**src/rtl/dec_scan_pkg.sv**
```systemverilog
// Shared definitions for the scanning one-hot decoder: mode encodings and
// parameter helpers used by dec_scan and dec_onehot.
package dec_scan_pkg;

    localparam logic MODE_DECODE = 1'b0;
    localparam logic MODE_SCAN   = 1'b1;

    function automatic bit dec_params_ok(input int n, input int dwell);
        return (n >= 1) && (dwell >= 1);
    endfunction

    // A DWELL of 1 still needs a one-bit counter so the compare stays well formed.
    function automatic int dwell_cnt_width(input int dwell);
        return (dwell > 1) ? $clog2(dwell) : 1;
    endfunction

endpackage

```
**src/rtl/dec_onehot.sv**
```systemverilog
// Combinational N-to-2^N one-hot decoder, MSB-first: code k drives y[2^N-1-k].
module dec_onehot
    import dec_scan_pkg::*;
#(
    parameter int N = 3
) (
    input  logic [N-1:0]        sel,
    output logic [(1<<N)-1:0]   y
);

    localparam int W = 1 << N;

    always_comb begin
        y = '0;
        for (int k = 0; k < W; k++) begin
            y[W-1-k] = (sel == N'(k));
        end
    end

endmodule

```
**src/rtl/dec_scan.sv**
```systemverilog
// Registered one-hot decoder with an auto-scan mode that steps through all
// codes from a loaded start value, holding each for DWELL enabled cycles.
module dec_scan
    import dec_scan_pkg::*;
#(
    parameter int N     = 3,
    parameter int DWELL = 4
) (
    input  logic                clk,
    input  logic                rst_n,
    input  logic                en,
    input  logic                mode,
    input  logic                load,
    input  logic [N-1:0]        data_in,
    output logic [(1<<N)-1:0]   y,
    output logic [N-1:0]        code,
    output logic                wrap
);

    localparam int W  = 1 << N;
    localparam int CW = dwell_cnt_width(DWELL);

    if (!dec_params_ok(N, DWELL)) begin : g_param_check
        $error("dec_scan: illegal parameters N=%0d DWELL=%0d", N, DWELL);
    end

    logic [CW-1:0]  cnt;
    logic [CW-1:0]  cnt_nxt;
    logic [N-1:0]   code_nxt;
    logic           wrap_nxt;
    logic [W-1:0]   dec_y;
    logic [W-1:0]   y_nxt;

    dec_onehot #(.N(N)) u_onehot (
        .sel (code_nxt),
        .y   (dec_y)
    );

    // Load always wins over dwell expiry; every path except a counting SCAN
    // cycle returns the counter to zero.
    always_comb begin
        code_nxt = code;
        cnt_nxt  = '0;
        wrap_nxt = 1'b0;
        if (!en) begin
            if (load) code_nxt = data_in;
        end else if (mode == MODE_DECODE) begin
            code_nxt = data_in;
        end else if (load) begin
            code_nxt = data_in;
        end else if (cnt == CW'(DWELL - 1)) begin
            code_nxt = code + N'(1);
            wrap_nxt = (code == {N{1'b1}});
        end else begin
            cnt_nxt = cnt + CW'(1);
        end
        y_nxt = en ? dec_y : '0;
    end

    always_ff @(posedge clk or negedge rst_n) begin
        if (!rst_n) begin
            code <= '0;
            cnt  <= '0;
            wrap <= 1'b0;
            y    <= '0;
        end else begin
            code <= code_nxt;
            cnt  <= cnt_nxt;
            wrap <= wrap_nxt;
            y    <= y_nxt;
        end
    end

endmodule

```
**config.mk**
```make
export PLATFORM = asap7
export DESIGN_NAME = dec_scan
export DESIGN_NICKNAME = d
export VERILOG_FILES = /design/src/rtl/dec_scan_pkg.sv /design/src/rtl/dec_onehot.sv /design/src/rtl/dec_scan.sv
export SDC_FILE = /design/constraint.sdc
export NUM_CORES = 1
export LEC_CHECK = 0
export BUFFER_PORTS_ARGS = -buffer_cell BUFx2_ASAP7_75t_R
export CAP_MARGIN = 20
export CORE_UTILIZATION = 35
export CORNER = TC
export DETAILED_ROUTE_END_ITERATION = 10
export SETUP_SLACK_MARGIN = 15.0
export SLEW_MARGIN = 10
export SYNTH_ARGS = -nofsm -noshare
export SYNTH_HDL_FRONTEND = slang
export SYNTH_SLANG_ARGS = --single-unit
```
**constraint.sdc**
```tcl
# times in ps, capacitances in fF
create_clock -name clk -period 315 [get_ports clk]
set_clock_uncertainty 20 [all_clocks]
set_input_delay 31.5 -clock clk [delete_from_list [all_inputs] [get_ports clk]]
set_output_delay 31.5 -clock clk [all_outputs]
set_load 3 [all_outputs]
```
# After elaboration in Yosys (flattened, before gate mapping)
# Index checks and enable logic that the tools add are counted.
[word_totals]
reg_bits = 14
inputBits = 8
out_inout_bits = 12
[op_classes]
n_addsub = 2
n_eq_ne = 9
muxes = 14
n_reduce_logical = 1
[op_table]
columns = ["cell", "n"]
rows = [
  ["equality test 3 bit (second input constant)", 5],
  ["2-to-1 mux 3 bit", 5],
  ["2-to-1 mux 2 bit", 4],
  ["2-to-1 mux 8 bit", 1],
  ["equality test 3 x 2 -> 1 bit (second input constant)", 2],
  ["2-to-1 mux 1 bit", 4],
  ["adder 3 x 1 -> 3 bit (second input constant)", 1],
  ["equality test 3 x 1 -> 1 bit (second input constant)", 1],
  ["zero test 3 bit", 1],
  ["adder 2 x 1 -> 2 bit (second input constant)", 1],
  ["equality test 2 bit (second input constant)", 1],
]

# Depth between registers and ports, before layout
# Gate-level depths: netlist (run 1).
[depth]
ltp_word = 7
mapped_depth = 7

# Hierarchy
# A second synthesis (run 1) with hierarchy kept.
[hier_totals]
cells_unflattened = 73
area_unflattened_um2 = 10.104
[modules_own_cells]
columns = ["module", "instances", "cells_per_inst", "area_each_um2"]
rows = [
  ["dec_scan", 1, 61, 9.083],
  ["dec_onehot", 1, 12, 1.021],
]

# Worst setup path after synthesis (run 1)
# No wires, ideal clock.
[synth_timing]
path_kind = "register to register"
from = "register cnt[0]"
to = "register y[4]"
setup_ps = 20.1
arrival_time_ps = 225.8
path_slack_ps = 49.1
stages_incl_launch_ff = 6
synth_period_minus_slack_ps = 265.9
path_cell_list = "DFFASRHQNx1 -> OR4x2 -> XNOR2x1 -> OA21x2 -> NOR2x1 -> AND3x2"
[synth_via]
elab_chain_len = 7
[synth_lines]
columns = ["item", "line", "source"]
rows = [
  ["from (decl)", "dec_scan.sv:27", "logic [CW-1:0] cnt;"],
  ["from (signal assigned)", "dec_scan.sv:68", "cnt <= cnt_nxt;"],
  ["equality test 2 bit", "dec_scan.sv:51", "end else if (cnt == CW'(DWELL - 1)) begin"],
  ["2-to-1 mux 3 bit", "dec_scan.sv:51", ""],
  ["2-to-1 mux 3 bit", "dec_scan.sv:49", "end else if (load) begin"],
  ["2-to-1 mux 3 bit", "dec_scan.sv:47", "end else if (mode == MODE_DECODE) begin"],
  ["2-to-1 mux 3 bit", "dec_scan.sv:45", "if (!en) begin"],
  ["equality test 3 x 2 -> 1 bit", "dec_onehot.sv:16", "y[W-1-k] = (sel == N'(k));"],
  ["2-to-1 mux 8 bit", "dec_scan.sv:57", "y_nxt = en ? dec_y : '0;"],
  ["net y_nxt[4]", "dec_scan.sv:32", "logic [W-1:0] y_nxt;"],
  ["to (signal assigned)", "dec_scan.sv:70", "y <= y_nxt;"],
  ["to (decl)", "dec_scan.sv:15", "output logic [(1<<N)-1:0] y,"],
]
# The timed path passes the listed nets, and every way through them passes these cells.

# Worst setup path in the final report (run 1)
[layout_timing]
from = "register cnt[0]"
to = "register y[5]"
[layout_via]
elab_chain_len = 7
[layout_lines]
columns = ["item", "line", "source"]
rows = [
  ["equality test 2 bit", "dec_scan.sv:51", ""],
  ["2-to-1 mux 3 bit", "dec_scan.sv:51", ""],
  ["2-to-1 mux 3 bit", "dec_scan.sv:49", ""],
  ["2-to-1 mux 3 bit", "dec_scan.sv:47", ""],
  ["2-to-1 mux 3 bit", "dec_scan.sv:45", ""],
  ["net code_nxt[1]", "dec_scan.sv:29", "logic [N-1:0] code_nxt;"],
  ["equality test 3 x 2 -> 1 bit", "dec_onehot.sv:16", ""],
  ["2-to-1 mux 8 bit", "dec_scan.sv:57", ""],
  ["net y_nxt[5]", "dec_scan.sv:32", ""],
]
# The timed path passes the listed nets, and every way through them passes these cells.

==> results of run 1 <==
layer usage:
metal	vias to the layer above	part of all wire	GRT usage
M1	289	-	-
M2	377	0.36	0.0900
M3	49	0.46	0.0785
M4	12	0.11	0.0130
M5	0	0.056	0.0281
M6	0	0	0
M7	-	0	0
power groups by stage:
| stage | clock [W] | sequential (W) | combinational, W |
|---|---|---|---|
| 2_1_floorplan | 0 | 0.0000400 | 0.0000180 |
| 3_5_place_dp | 0 | 0.0000403 | 0.0000254 |
| 5_1_grt | 0.0000267 | 0.0000394 | 0.0000278 |
| 6_report | 0.0000248 | 0.0000393 | 0.0000264 |
| 4_1_cts | 0.0000252 | 0.0000393 | 0.0000265 |
| 3_3_place_gp | 0 | 0.0000403 | 0.0000254 |
sequential cells by signal, indices dropped and copies added, names as in the netlist:
register,count
y,8
wrap,1
code,3
cnt,2
cell type report:
| cell class | instances | area [um2] |
|---|---|---|
| Multi-Input combinational cell | 37 | 4.07 |
| Fill cell | 163 | 13.7 |
| Tap cell | 38 | 1.11 |
| Tie cell | 14 | 0.612 |
| Clock buffer | 3 | 0.219 |
| Timing Repair Buffer | 25 | 1.82 |
| Inverter | 18 | 0.875 |
| Sequential cell | 14 | 5.31 |
synthesized netlist by cell type (2+ instances only):
master / number
AND2x2: 8
AND3x1: 5
AND3x2: 2
AO21x1: 2
AO32x1: 2
DFFASRHQNx1: 14
INVx1: 14
INVx2: 2
INVx3: 2
NAND2x1: 2
NOR2x1: 2
OAI21x1: 2
OR3x1: 2
worst max-delay path by stage:
| stage | to | slack, ps | cells after the start |
|---|---|---|---|
| final | y[5] | 28 | 6 |
| after floorplan | y[4] | 49 | 5 |
| after CTS | y[5] | 28 | 6 |
| after global placement | y[4] | 31 | 6 |
| after global routing | y[5] | 20 | 6 |
| after detailed placement | y[5] | 32 | 6 |
through the flow:
| step | hold WS [ps] | total power, W | cell area [um2] | worst slack, ps |
|---|---|---|---|---|
| 3_5_place_dp | 18.8 | 0.0000657 | 13.4 | 31.7 |
| 5_1_grt | 1.64 | 0.0000940 | 14.0 | 19.5 |
| 2_1_floorplan | -9.66 | 0.0000580 | 10.9 | 49.1 |
| 4_1_cts | 1.71 | 0.0000911 | 14.0 | 27.5 |
| 6_report | 0.193 | 0.0000904 | 14.0 | 28.1 |
| 3_3_place_gp | 19.2 | 0.0000657 | 13.4 | 30.9 |
repair_timing:
item	CTS	global route
endpoints found under the setup margin	0	0
hold endpoints to repair	18	0
hold buffers	6	0
critical path, stage by stage, from the launching register on:
cell,delay (ps)
DFFASRHQNx1,78
OR3x1,45
NOR3x1,16
AO21x1,19
AOI221x1,38
INVx3,24
AND3x2,30
layout by cell type (no fill, tap or decap), types with 2 or more instances in the layout:
cell and count:
OAI21x1 2, AND3x2 2, BUFx2 28, AND2x2 8
OR3x1 2, NOR2x1 2, AO32x1 2, INVx1 14
INVx3 2, AO21x1 2, DFFASRHQNx1 14, AND3x1 5
TIEHIx1 14, NAND2x1 2, INVx2 2
logic make-up (layout without fill, tap and decap cells):
family,Yosys count,in the layout,synth area share
compound gates,10,10,0.114
xor+xnor,2,2,0.0323
buf+inv,19,46,0.0914
flops,14,14,0.512
other cells,1,14,0.00422
simple gates,25,25,0.246
==> qor.txt, run 1 <==
Internal power: 0.0000575 W
DIE HEIGHT: 7.44 um
Sink Count: 14
Critical path capture point type: flip-flop
Reg power frac: 0.434
Post-detailed-routing wire length: 179 um
CP Launch Type: flip-flop
Reg-to-reg startpoint: cnt[0]
Hold Fails Final Rpt: 0
Crit Path Max Fanout: 5
Die ar.: 55.4 um2
Syn. warnings: 1
Total Neg Setup Slack: 0 ps
Average size of a mapped cell: 0.146 um2
Area Overhead vs Synth: 35.2%
CTS buffer count: 3
Placed insts: 140
Cell count of the worst reg-to-reg path: 6
Half-perimeter wire length after placement: 144 um
Clock power share: 0.274
Synth async-reset ratio: 1.00
Largest net degree at the start of global routing: 15
Outcome: finished clean
DRC viols: 0
Worst-path clk slew: 23 ps
Sw power: 0.0000329 W
R2R setup slack: 28 ps
# rows: 19
Switching Fraction: 0.364
Initial core utilization: 0.374
Post-Route Utilization: 0.506
Fmax: 3490 MHz
Final setup viols: 0
Initial DRT Pass Iterations: 2
Final GP Congestion: 0.472
Total track usage: 0.0425
Seq/Total Area, Yosys: 0.512
PostCTS Resize Cnt: 0
First-pass GRT wire length: 306 um
CTS tree: done
Routed wire length per instance: 1.20 um
Core area: 27.7 um2
Iteration-0 DRC Markers: 12
DIE WIDTH: 7.44 um
Setup Fix Bufs, Post-CTS: 0
Synthesized instance count: 71
Critical Setup Path Class: flip-flop to flip-flop
Non-filler instance count after layout: 149
Slew of the pin with the lowest slew margin: 72.4 ps
Share of post-route cells with drive strength above 1: 0.423
Reg2reg end: y[5]
Final Cycle Share: 0.911
Leak: 8.73 nW
Root Buffer: BUFx2
Yosys top cell area share: 0.512
Max Cap Viol: 0
WP data arrival: 292 ps
Net count, final: 121
Max Root-Sink Buffers: 2
DR vias: 727
Max VDD drop: 2.38 mV
Synth area leader: DFFASRHQNx1
M3 wire length: 83 um
Crit path time final: 287 ps
Top cells by area, synth: DFFASRHQNx1, AND2x2, INVx1, AND3x1, NOR3x2
DR vias/cell: 4.88
Relative slew slack: 0.774
Antenna cell count: 0
Library cells used by synthesis: 25
I/O pin cnt: 20
Required time worst endpoint: 320 ps
Worst setup path startpoint: cnt[0]
H-tree Lvls: 1
Pwr/cell area: 6450 nW/um2
Max Transition Viols Final: 0
Hold Path Class: input pin to asynchronous set/reset pin
Combinational Power Share: 0.292
WL M4: 20 um
Routed Antenna Nets: 0
Remaining global-route overflow: 0
Syn Std Cell Area: 10.4 um2
Vias in the first global route: 705
Main synth FF type: DFFASRHQNx1
Synth Register Bits: 14
M2 Routed Length: 64 um
Setup repair after global routing missed its margin: no
Port bufs: 19
Clk Latency, worst-skew pair: 41 ps
Power figures use the tool's default switching activity.
==> run 2, diff against run 1 <==
--- a/config.mk
+++ b/config.mk
@@ -14,4 +14,6 @@
 export SLEW_MARGIN = 10
 export SYNTH_ARGS = -nofsm -noshare
 export SYNTH_HDL_FRONTEND = slang
+export SYNTH_HIERARCHICAL = 1
+export SYNTH_MINIMUM_KEEP_SIZE = 0
 export SYNTH_SLANG_ARGS = --single-unit
==> qor.txt, run 2 <==
# rows: 19 (unchanged)
M2 Routed Length: 58 um (-9.4%)
Remaining global-route overflow: 0 (unchanged)
Synth async-reset ratio: 1.00 (unchanged)
Final setup viols: 0 (unchanged)
Commonest cells in the netlist: INVx1, DFFASRHQNx1, AND2x2, AND3x1, AND3x2
Cell count of the worst reg-to-reg path: 7 (+1)
Root Buffer: BUFx2
Most frequent cells in the layout: BUFx2, INVx1, DFFASRHQNx1, TIEHIx1, AND2x2
DIE HEIGHT: 7.37 um (-0.94%)
Core area: 27.4 um2 (-1.0%)
Iteration-0 DRC Markers: 23 (+11)
Syn Std Cell Area: 10.1 um2 (-2.5%)
Finished Cell Area: 14.0 um2 (-0.31%)
Max Transition Viols Final: 0 (unchanged)
Area Overhead vs Synth: 38.2%
Combinational Power Share: 0.301 (+0.009)
Fillers: 145 (-11%)
Total Neg Setup Slack: 0 ps (unchanged)
Worst setup path end: y[5]
Synth area leader: DFFASRHQNx1
Hold Path Class: input pin to asynchronous set/reset pin
Outcome: finished clean
Reg2reg end: y[5]
Largest regs: y x8, code x3, cnt x2
Clk Latency, worst-skew pair: 41 ps (about the same)
H-tree Lvls: 1 (unchanged)
Initial DRT Pass Iterations: 2 (unchanged)
Largest reg by FF count: y
Power Total: 0.0000910 W (+0.66%)
Vias in the first global route: 752 (+6.7%)
Die ar.: 54.3 um2 (-1.9%)
Synthesized instance count: 73 (+2.8%)
DR vias: 789 (+8.5%)
CP Launch Type: flip-flop
Sw power: 0.0000320 W (-2.8%)
Pwr/cell area: 6520 nW/um2 (+0.97%)
Total track usage: 0.0464 (+0.00394)
Routed Antenna Nets: 0 (unchanged)
Switching Fraction: 0.352 (-0.0124)
CTS tree: done
Clock power share: 0.276 (+0.002)
R2R setup slack: 8 ps (-20 ps)
DRC viols: 0 (unchanged)
Routed wire length per instance: 1.15 um (-4.2%)
Initial core utilization: 0.368 (-0.00577)
Top cells by area, synth: DFFASRHQNx1, AND2x2, INVx1, AND3x2, AND3x1
Final Cycle Share: 0.976 (+0.0648)
Placed Instance Area: 13.2 um2 (-1.3%)
Yosys top cell area share: 0.525 (+0.0133)
Hold Fails Final Rpt: 0 (unchanged)
Final GP Congestion: 0.466 (-1.1%)
Reg power frac: 0.423 (-0.011)
Crit Path Max Fanout: 5 (unchanged)
Fmax: 3250 MHz (-6.6%)
Main synth FF type: DFFASRHQNx1
Port bufs: 19 (unchanged)
Library cells used by synthesis: 19 (-24%)
M3 wire length: 86 um (+3.6%)
CTS buffer count: 3 (unchanged)
DIE WIDTH: 7.37 um (-0.94%)
Required time worst endpoint: 319 ps (about the same)
Max Root-Sink Buffers: 2 (unchanged)
Relative slew slack: 0.813 (+0.0387)
WL M4: 14 um (-30%)
Net count, final: 124 (+2.5%)
Register area: 5.31 um2 (unchanged)
Max Cap Viol: 0 (unchanged)
Commonest non-fill, non-tap cell in the layout: BUFx2
I/O pin cnt: 20 (unchanged)
First-pass GRT wire length: 314 um (+2.6%)
Worst-path clk slew: 24 ps (about the same)
DR vias/cell: 5.19 (+6.4%)
Multi-input logic area: 3.75 um2 (-7.9%)
WP data arrival: 311 ps (+20 ps)
Largest net degree at the start of global routing: 16 (+1)
Leak: 9.29 nW (+6.4%)
Worst setup path startpoint: cnt[0]
Antenna cell count: 0 (unchanged)
Sink Count: 14 (unchanged)
Place WS: 10.4 ps (-21.3 ps)
Average size of a mapped cell: 0.138 um2 (-5.2%)
Setup repair after global routing missed its margin: yes
Count leader, synth: INVx1
Hold_ws: 0.252 ps (+0.0591 ps)
Synth Register Bits: 14 (unchanged)
Internal power: 0.0000590 W (+2.6%)
Share of post-route cells with drive strength above 1: 0.456 (+0.0327)
Seq/Total Area, Yosys: 0.525 (+0.0133)
Half-perimeter wire length after placement: 134 um (-6.7%)
Max VDD drop: 2.87 mV (+20%)
Crit path time final: 307 ps (+20.4 ps)
Syn. warnings: 33 (+32)
Max FFs per register: 8 (unchanged)
Reg-to-reg startpoint: cnt[0]
Post-detailed-routing wire length: 175 um (-2.2%)
Critical Setup Path Class: flip-flop to flip-flop
Slew of the pin with the lowest slew margin: 60.0 ps (-12.4 ps)
Final setup margin: 7.66 ps (-20.4 ps)
Critical path capture point type: flip-flop
## run 2: worst min path at each step
stage / from / depth (start not counted) / to / slack [ps]
6_report: rst_n / 3 / wrap / 0.3
5_1_grt: rst_n / 3 / y[1] / 0.7
4_1_cts: rst_n / 3 / y[0] / 0.9
3_5_place_dp: rst_n / 1 / y[5] / 20
3_3_place_gp: rst_n / 1 / y[1] / 20
2_1_floorplan: rst_n / 0 / cnt[0] / -10
## run 2: logic make-up (layout without fill, tap and decap cells)
kind of cell / Yosys count / count (layout) / share of synthesized area
AOI/OAI and AO/OA: 9 / 9 / 0.105
xor gates and xnor gates: 1 / 1 / 0.0159
buffers and inverters: 21 / 49 / 0.101
DFF: 14 / 14 / 0.525
other: 1 / 14 / 0.00433
and+or+nand+nor: 27 / 27 / 0.248
## run 2: timing repair
action / CTS / global route
hold buffers: 2 / 0
endpoints found under the setup margin: 7 / 7
pin swaps: 3 / 3
endpoints found under the hold margin: 14 / 0
gates resized for setup: 1 / 0
setup buffers: 3 / 1
## run 2: cell type report
class	instances	area share
multi-input cells	37	0.268
repair buffers	26	0.145
flip-flops and latches	14	0.380
well taps	38	0.0793
inverters	20	0.0678
tie cells	14	0.0438
clock buffers	3	0.0157
## run 2: critical path: stages (launching register included)
cell and delay (ps):
DFFASRHQNx1 78, OR4x1 46, AO21x1 23, AND3x1 17, AO221x2 43, INVx2 14
AND3x2 29, AND2x2 20
## run 2: power groups by stage
stage	combinational, W	sequential, W	clock (W)
final	0.0000274	0.0000385	0.0000252
after CTS	0.0000268	0.0000385	0.0000259
after detailed placement	0.0000248	0.0000396	0
after floorplan	0.0000174	0.0000394	0
after global placement	0.0000248	0.0000396	0
after global routing	0.0000289	0.0000387	0.0000275
## run 2: per-layer routing
| metal | track usage | up-vias | part of all wire |
|---|---|---|---|
| M6 | 0 | 0 | 0 |
| M2 | 0.0961 | 412 | 0.33 |
| M4 | 0.0192 | 22 | 0.080 |
| M1 | - | 305 | - |
| M5 | 0.0277 | 0 | 0.091 |
| M3 | 0.0870 | 50 | 0.49 |
| M7 | 0 | - | 0 |
## run 2: stage by stage
stage	utilization	cells
after CTS	0.506	151
final	0.509	152
after global routing	0.509	152
after floorplan	-	86
after global placement	0.481	143
after detailed placement	0.481	143
==> run 3, diff against run 2 <==
--- a/config.mk
+++ b/config.mk
@@ -7,11 +7,11 @@
 export LEC_CHECK = 0
 export BUFFER_PORTS_ARGS = -buffer_cell BUFx2_ASAP7_75t_R
 export CAP_MARGIN = 20
-export CORE_UTILIZATION = 35
+export CORE_UTILIZATION = 30
 export CORNER = TC
 export DETAILED_ROUTE_END_ITERATION = 10
 export SETUP_SLACK_MARGIN = 15.0
-export SLEW_MARGIN = 10
+export SLEW_MARGIN = 5
 export SYNTH_ARGS = -nofsm -noshare
 export SYNTH_HDL_FRONTEND = slang
 export SYNTH_HIERARCHICAL = 1
==> qor.txt, run 3 (synthesis gave the netlist of run 2 again) <==
Required time worst endpoint: 321 ps (+2 ps)
Critical path capture point type: flip-flop
Total track usage: 0.0381 (-0.00834)
First-pass GRT wire length: 297 um (-5.4%)
Routed wire length per instance: 1.11 um (-3.2%)
DRC viols: 0 (unchanged)
WP data arrival: 311 ps (about the same)
Largest regs: y x8, code x3, cnt x2
DR vias: 759 (-3.8%)
Vias in the first global route: 725 (-3.6%)
Hold Fails Final Rpt: 0 (unchanged)
CP Launch Type: flip-flop
H-tree Lvls: 1 (unchanged)
Outcome: finished clean
Commonest non-fill, non-tap cell in the layout: BUFx2
DR vias/cell: 4.80 (-7.5%)
Final setup viols: 0 (unchanged)
Total Neg Setup Slack: 0 ps (unchanged)
Placed insts: 147 (+2.8%)
CTS tree: done
I/O pin cnt: 20 (unchanged)
Largest reg by FF count: y
Max Cap Viol: 0 (unchanged)
Area Overhead vs Synth: 41.8%
Slew of the pin with the lowest slew margin: 60.8 ps (+0.855 ps)
Crit path time final: 304 ps (-3.05 ps)
Pwr/cell area: 7150 nW/um2 (+9.7%)
Worst-path clk slew: 23 ps (about the same)
Highest Signal Layer: M5
Hold Path Class: input pin to flip-flop
Initial DRT Pass Iterations: 3 (+1)
Clk Latency, worst-skew pair: 42 ps (about the same)
Antenna cell count: 0 (unchanged)
Reg-to-reg startpoint: cnt[0]
Fmax: 3290 MHz (+1.0%)
Setup repair after global routing missed its margin: yes
Die ar.: 60.9 um2 (+12%)
# rows: 21 (+2)
Non-filler instance count after layout: 158 (+3.9%)
Core area: 32.5 um2 (+18%)
Hold Crit Start: data_in[1]
DIE HEIGHT: 7.80 um (+5.8%)
WL M4: 18 um (+29%)
M3 wire length: 92 um (+7.0%)
Worst setup path startpoint: cnt[0]
DIE WIDTH: 7.80 um (+5.8%)
Power Total: 0.000102 W (+13%)
Leak: 9.59 nW (+3.3%)
Max Root-Sink Buffers: 2 (unchanged)
Port bufs: 19 (unchanged)
Relative slew slack: 0.810 (-0.00267)
Half-perimeter wire length after placement: 134 um (+0.37%)
Routed Antenna Nets: 0 (unchanged)
CTS buffer count: 3 (unchanged)
Max FFs per register: 8 (unchanged)
Max VDD drop: 4.76 mV (+66%)
Share of post-route cells with drive strength above 1: 0.466 (+0.00938)
Sink Count: 14 (unchanged)
Net count, final: 125 (+0.81%)
Root Buffer: BUFx2
Crit Path Max Fanout: 5 (unchanged)
Most frequent cells in the layout: BUFx2, INVx1, DFFASRHQNx1, TIEHIx1, AND2x2
Iteration-0 DRC Markers: 38 (+65%)
Post-detailed-routing wire length: 176 um (+0.57%)
Largest net degree at the start of global routing: 16 (unchanged)
Final Cycle Share: 0.966 (-0.00969)
Remaining global-route overflow: 0 (unchanged)
Initial core utilization: 0.311 (-0.0571)
Critical Setup Path Class: flip-flop to flip-flop
M2 Routed Length: 60 um (+3.4%)
Max Transition Viols Final: 0 (unchanged)
Final GP Congestion: 0.484 (+3.8%)
## run 3: cell count changes in the layout (fill, tap and decap cells not counted)
cell / delta
BUFx2: +1
BUFx8: +1
## run 3: repair_timing
action | in CTS | in global routing
gates resized for setup | 1 | 0
endpoints found under the setup margin | 8 | 7
setup buffers | 4 | 0
endpoints found under the hold margin | 14 | 1
pin swaps | 4 | 3
hold buffers | 2 | 1
## run 3: area by class of cell
cell class | count | area, um2
tie cells | 14 | 0.612
clock buffers | 4 | 0.394
flip-flops and latches | 14 | 5.31
repair buffers | 27 | 2.10
fillers | 166 | 18.1
multi-input cells | 37 | 3.75
well taps | 42 | 1.22
inverters | 20 | 0.948
## run 3: critical path, cell delays in order, from the launching register on
cell	delay (ps)
DFFASRHQNx1	76
OR4x1	48
AO21x1	23
AND3x1	16
AO221x2	44
INVx2	14
AND3x2	28
AND2x2	20
## run 3: metrics by stage
| stage | utilization | hold WS (ps) | setup slack (ps) | cell area [um2] |
|---|---|---|---|---|
| after floorplan | - | -9.66 | 19.4 | 10.7 |
| after global placement | 0.410 | 19.1 | 12.5 | 13.3 |
| after detailed placement | 0.410 | 20.0 | 9.98 | 13.3 |
| after CTS | 0.439 | 1.04 | 11.8 | 14.3 |
| after global routing | 0.442 | 8.57 | 5.83 | 14.3 |
| final | 0.442 | 10.4 | 10.7 | 14.3 |
## run 3: layer usage
| metal | GRT usage | up-vias |
|---|---|---|
| M1 | - | 308 |
| M2 | 0.0796 | 390 |
| M3 | 0.0787 | 47 |
| M4 | 0.0229 | 14 |
| M5 | 0.00504 | 0 |
| M6 | 0 | 0 |
| M7 | 0 | - |
## run 3: final timing paths
kind,endpoint,slack (ps),depth (start not counted)
setup / recovery,y[4],11,7
max in group asynchronous,y[0],238,4
hold / removal,code[1],10,2
setup reg to reg,y[4],11,7
hold reg to reg,wrap,55,2
min in group asynchronous,code[2],15,4
## run 3: report_power, final
part,switching [W],internal (W)
registers,0.00000173,0.0000368
logic,0.0000149,0.0000125
clock network,0.0000162,0.0000203
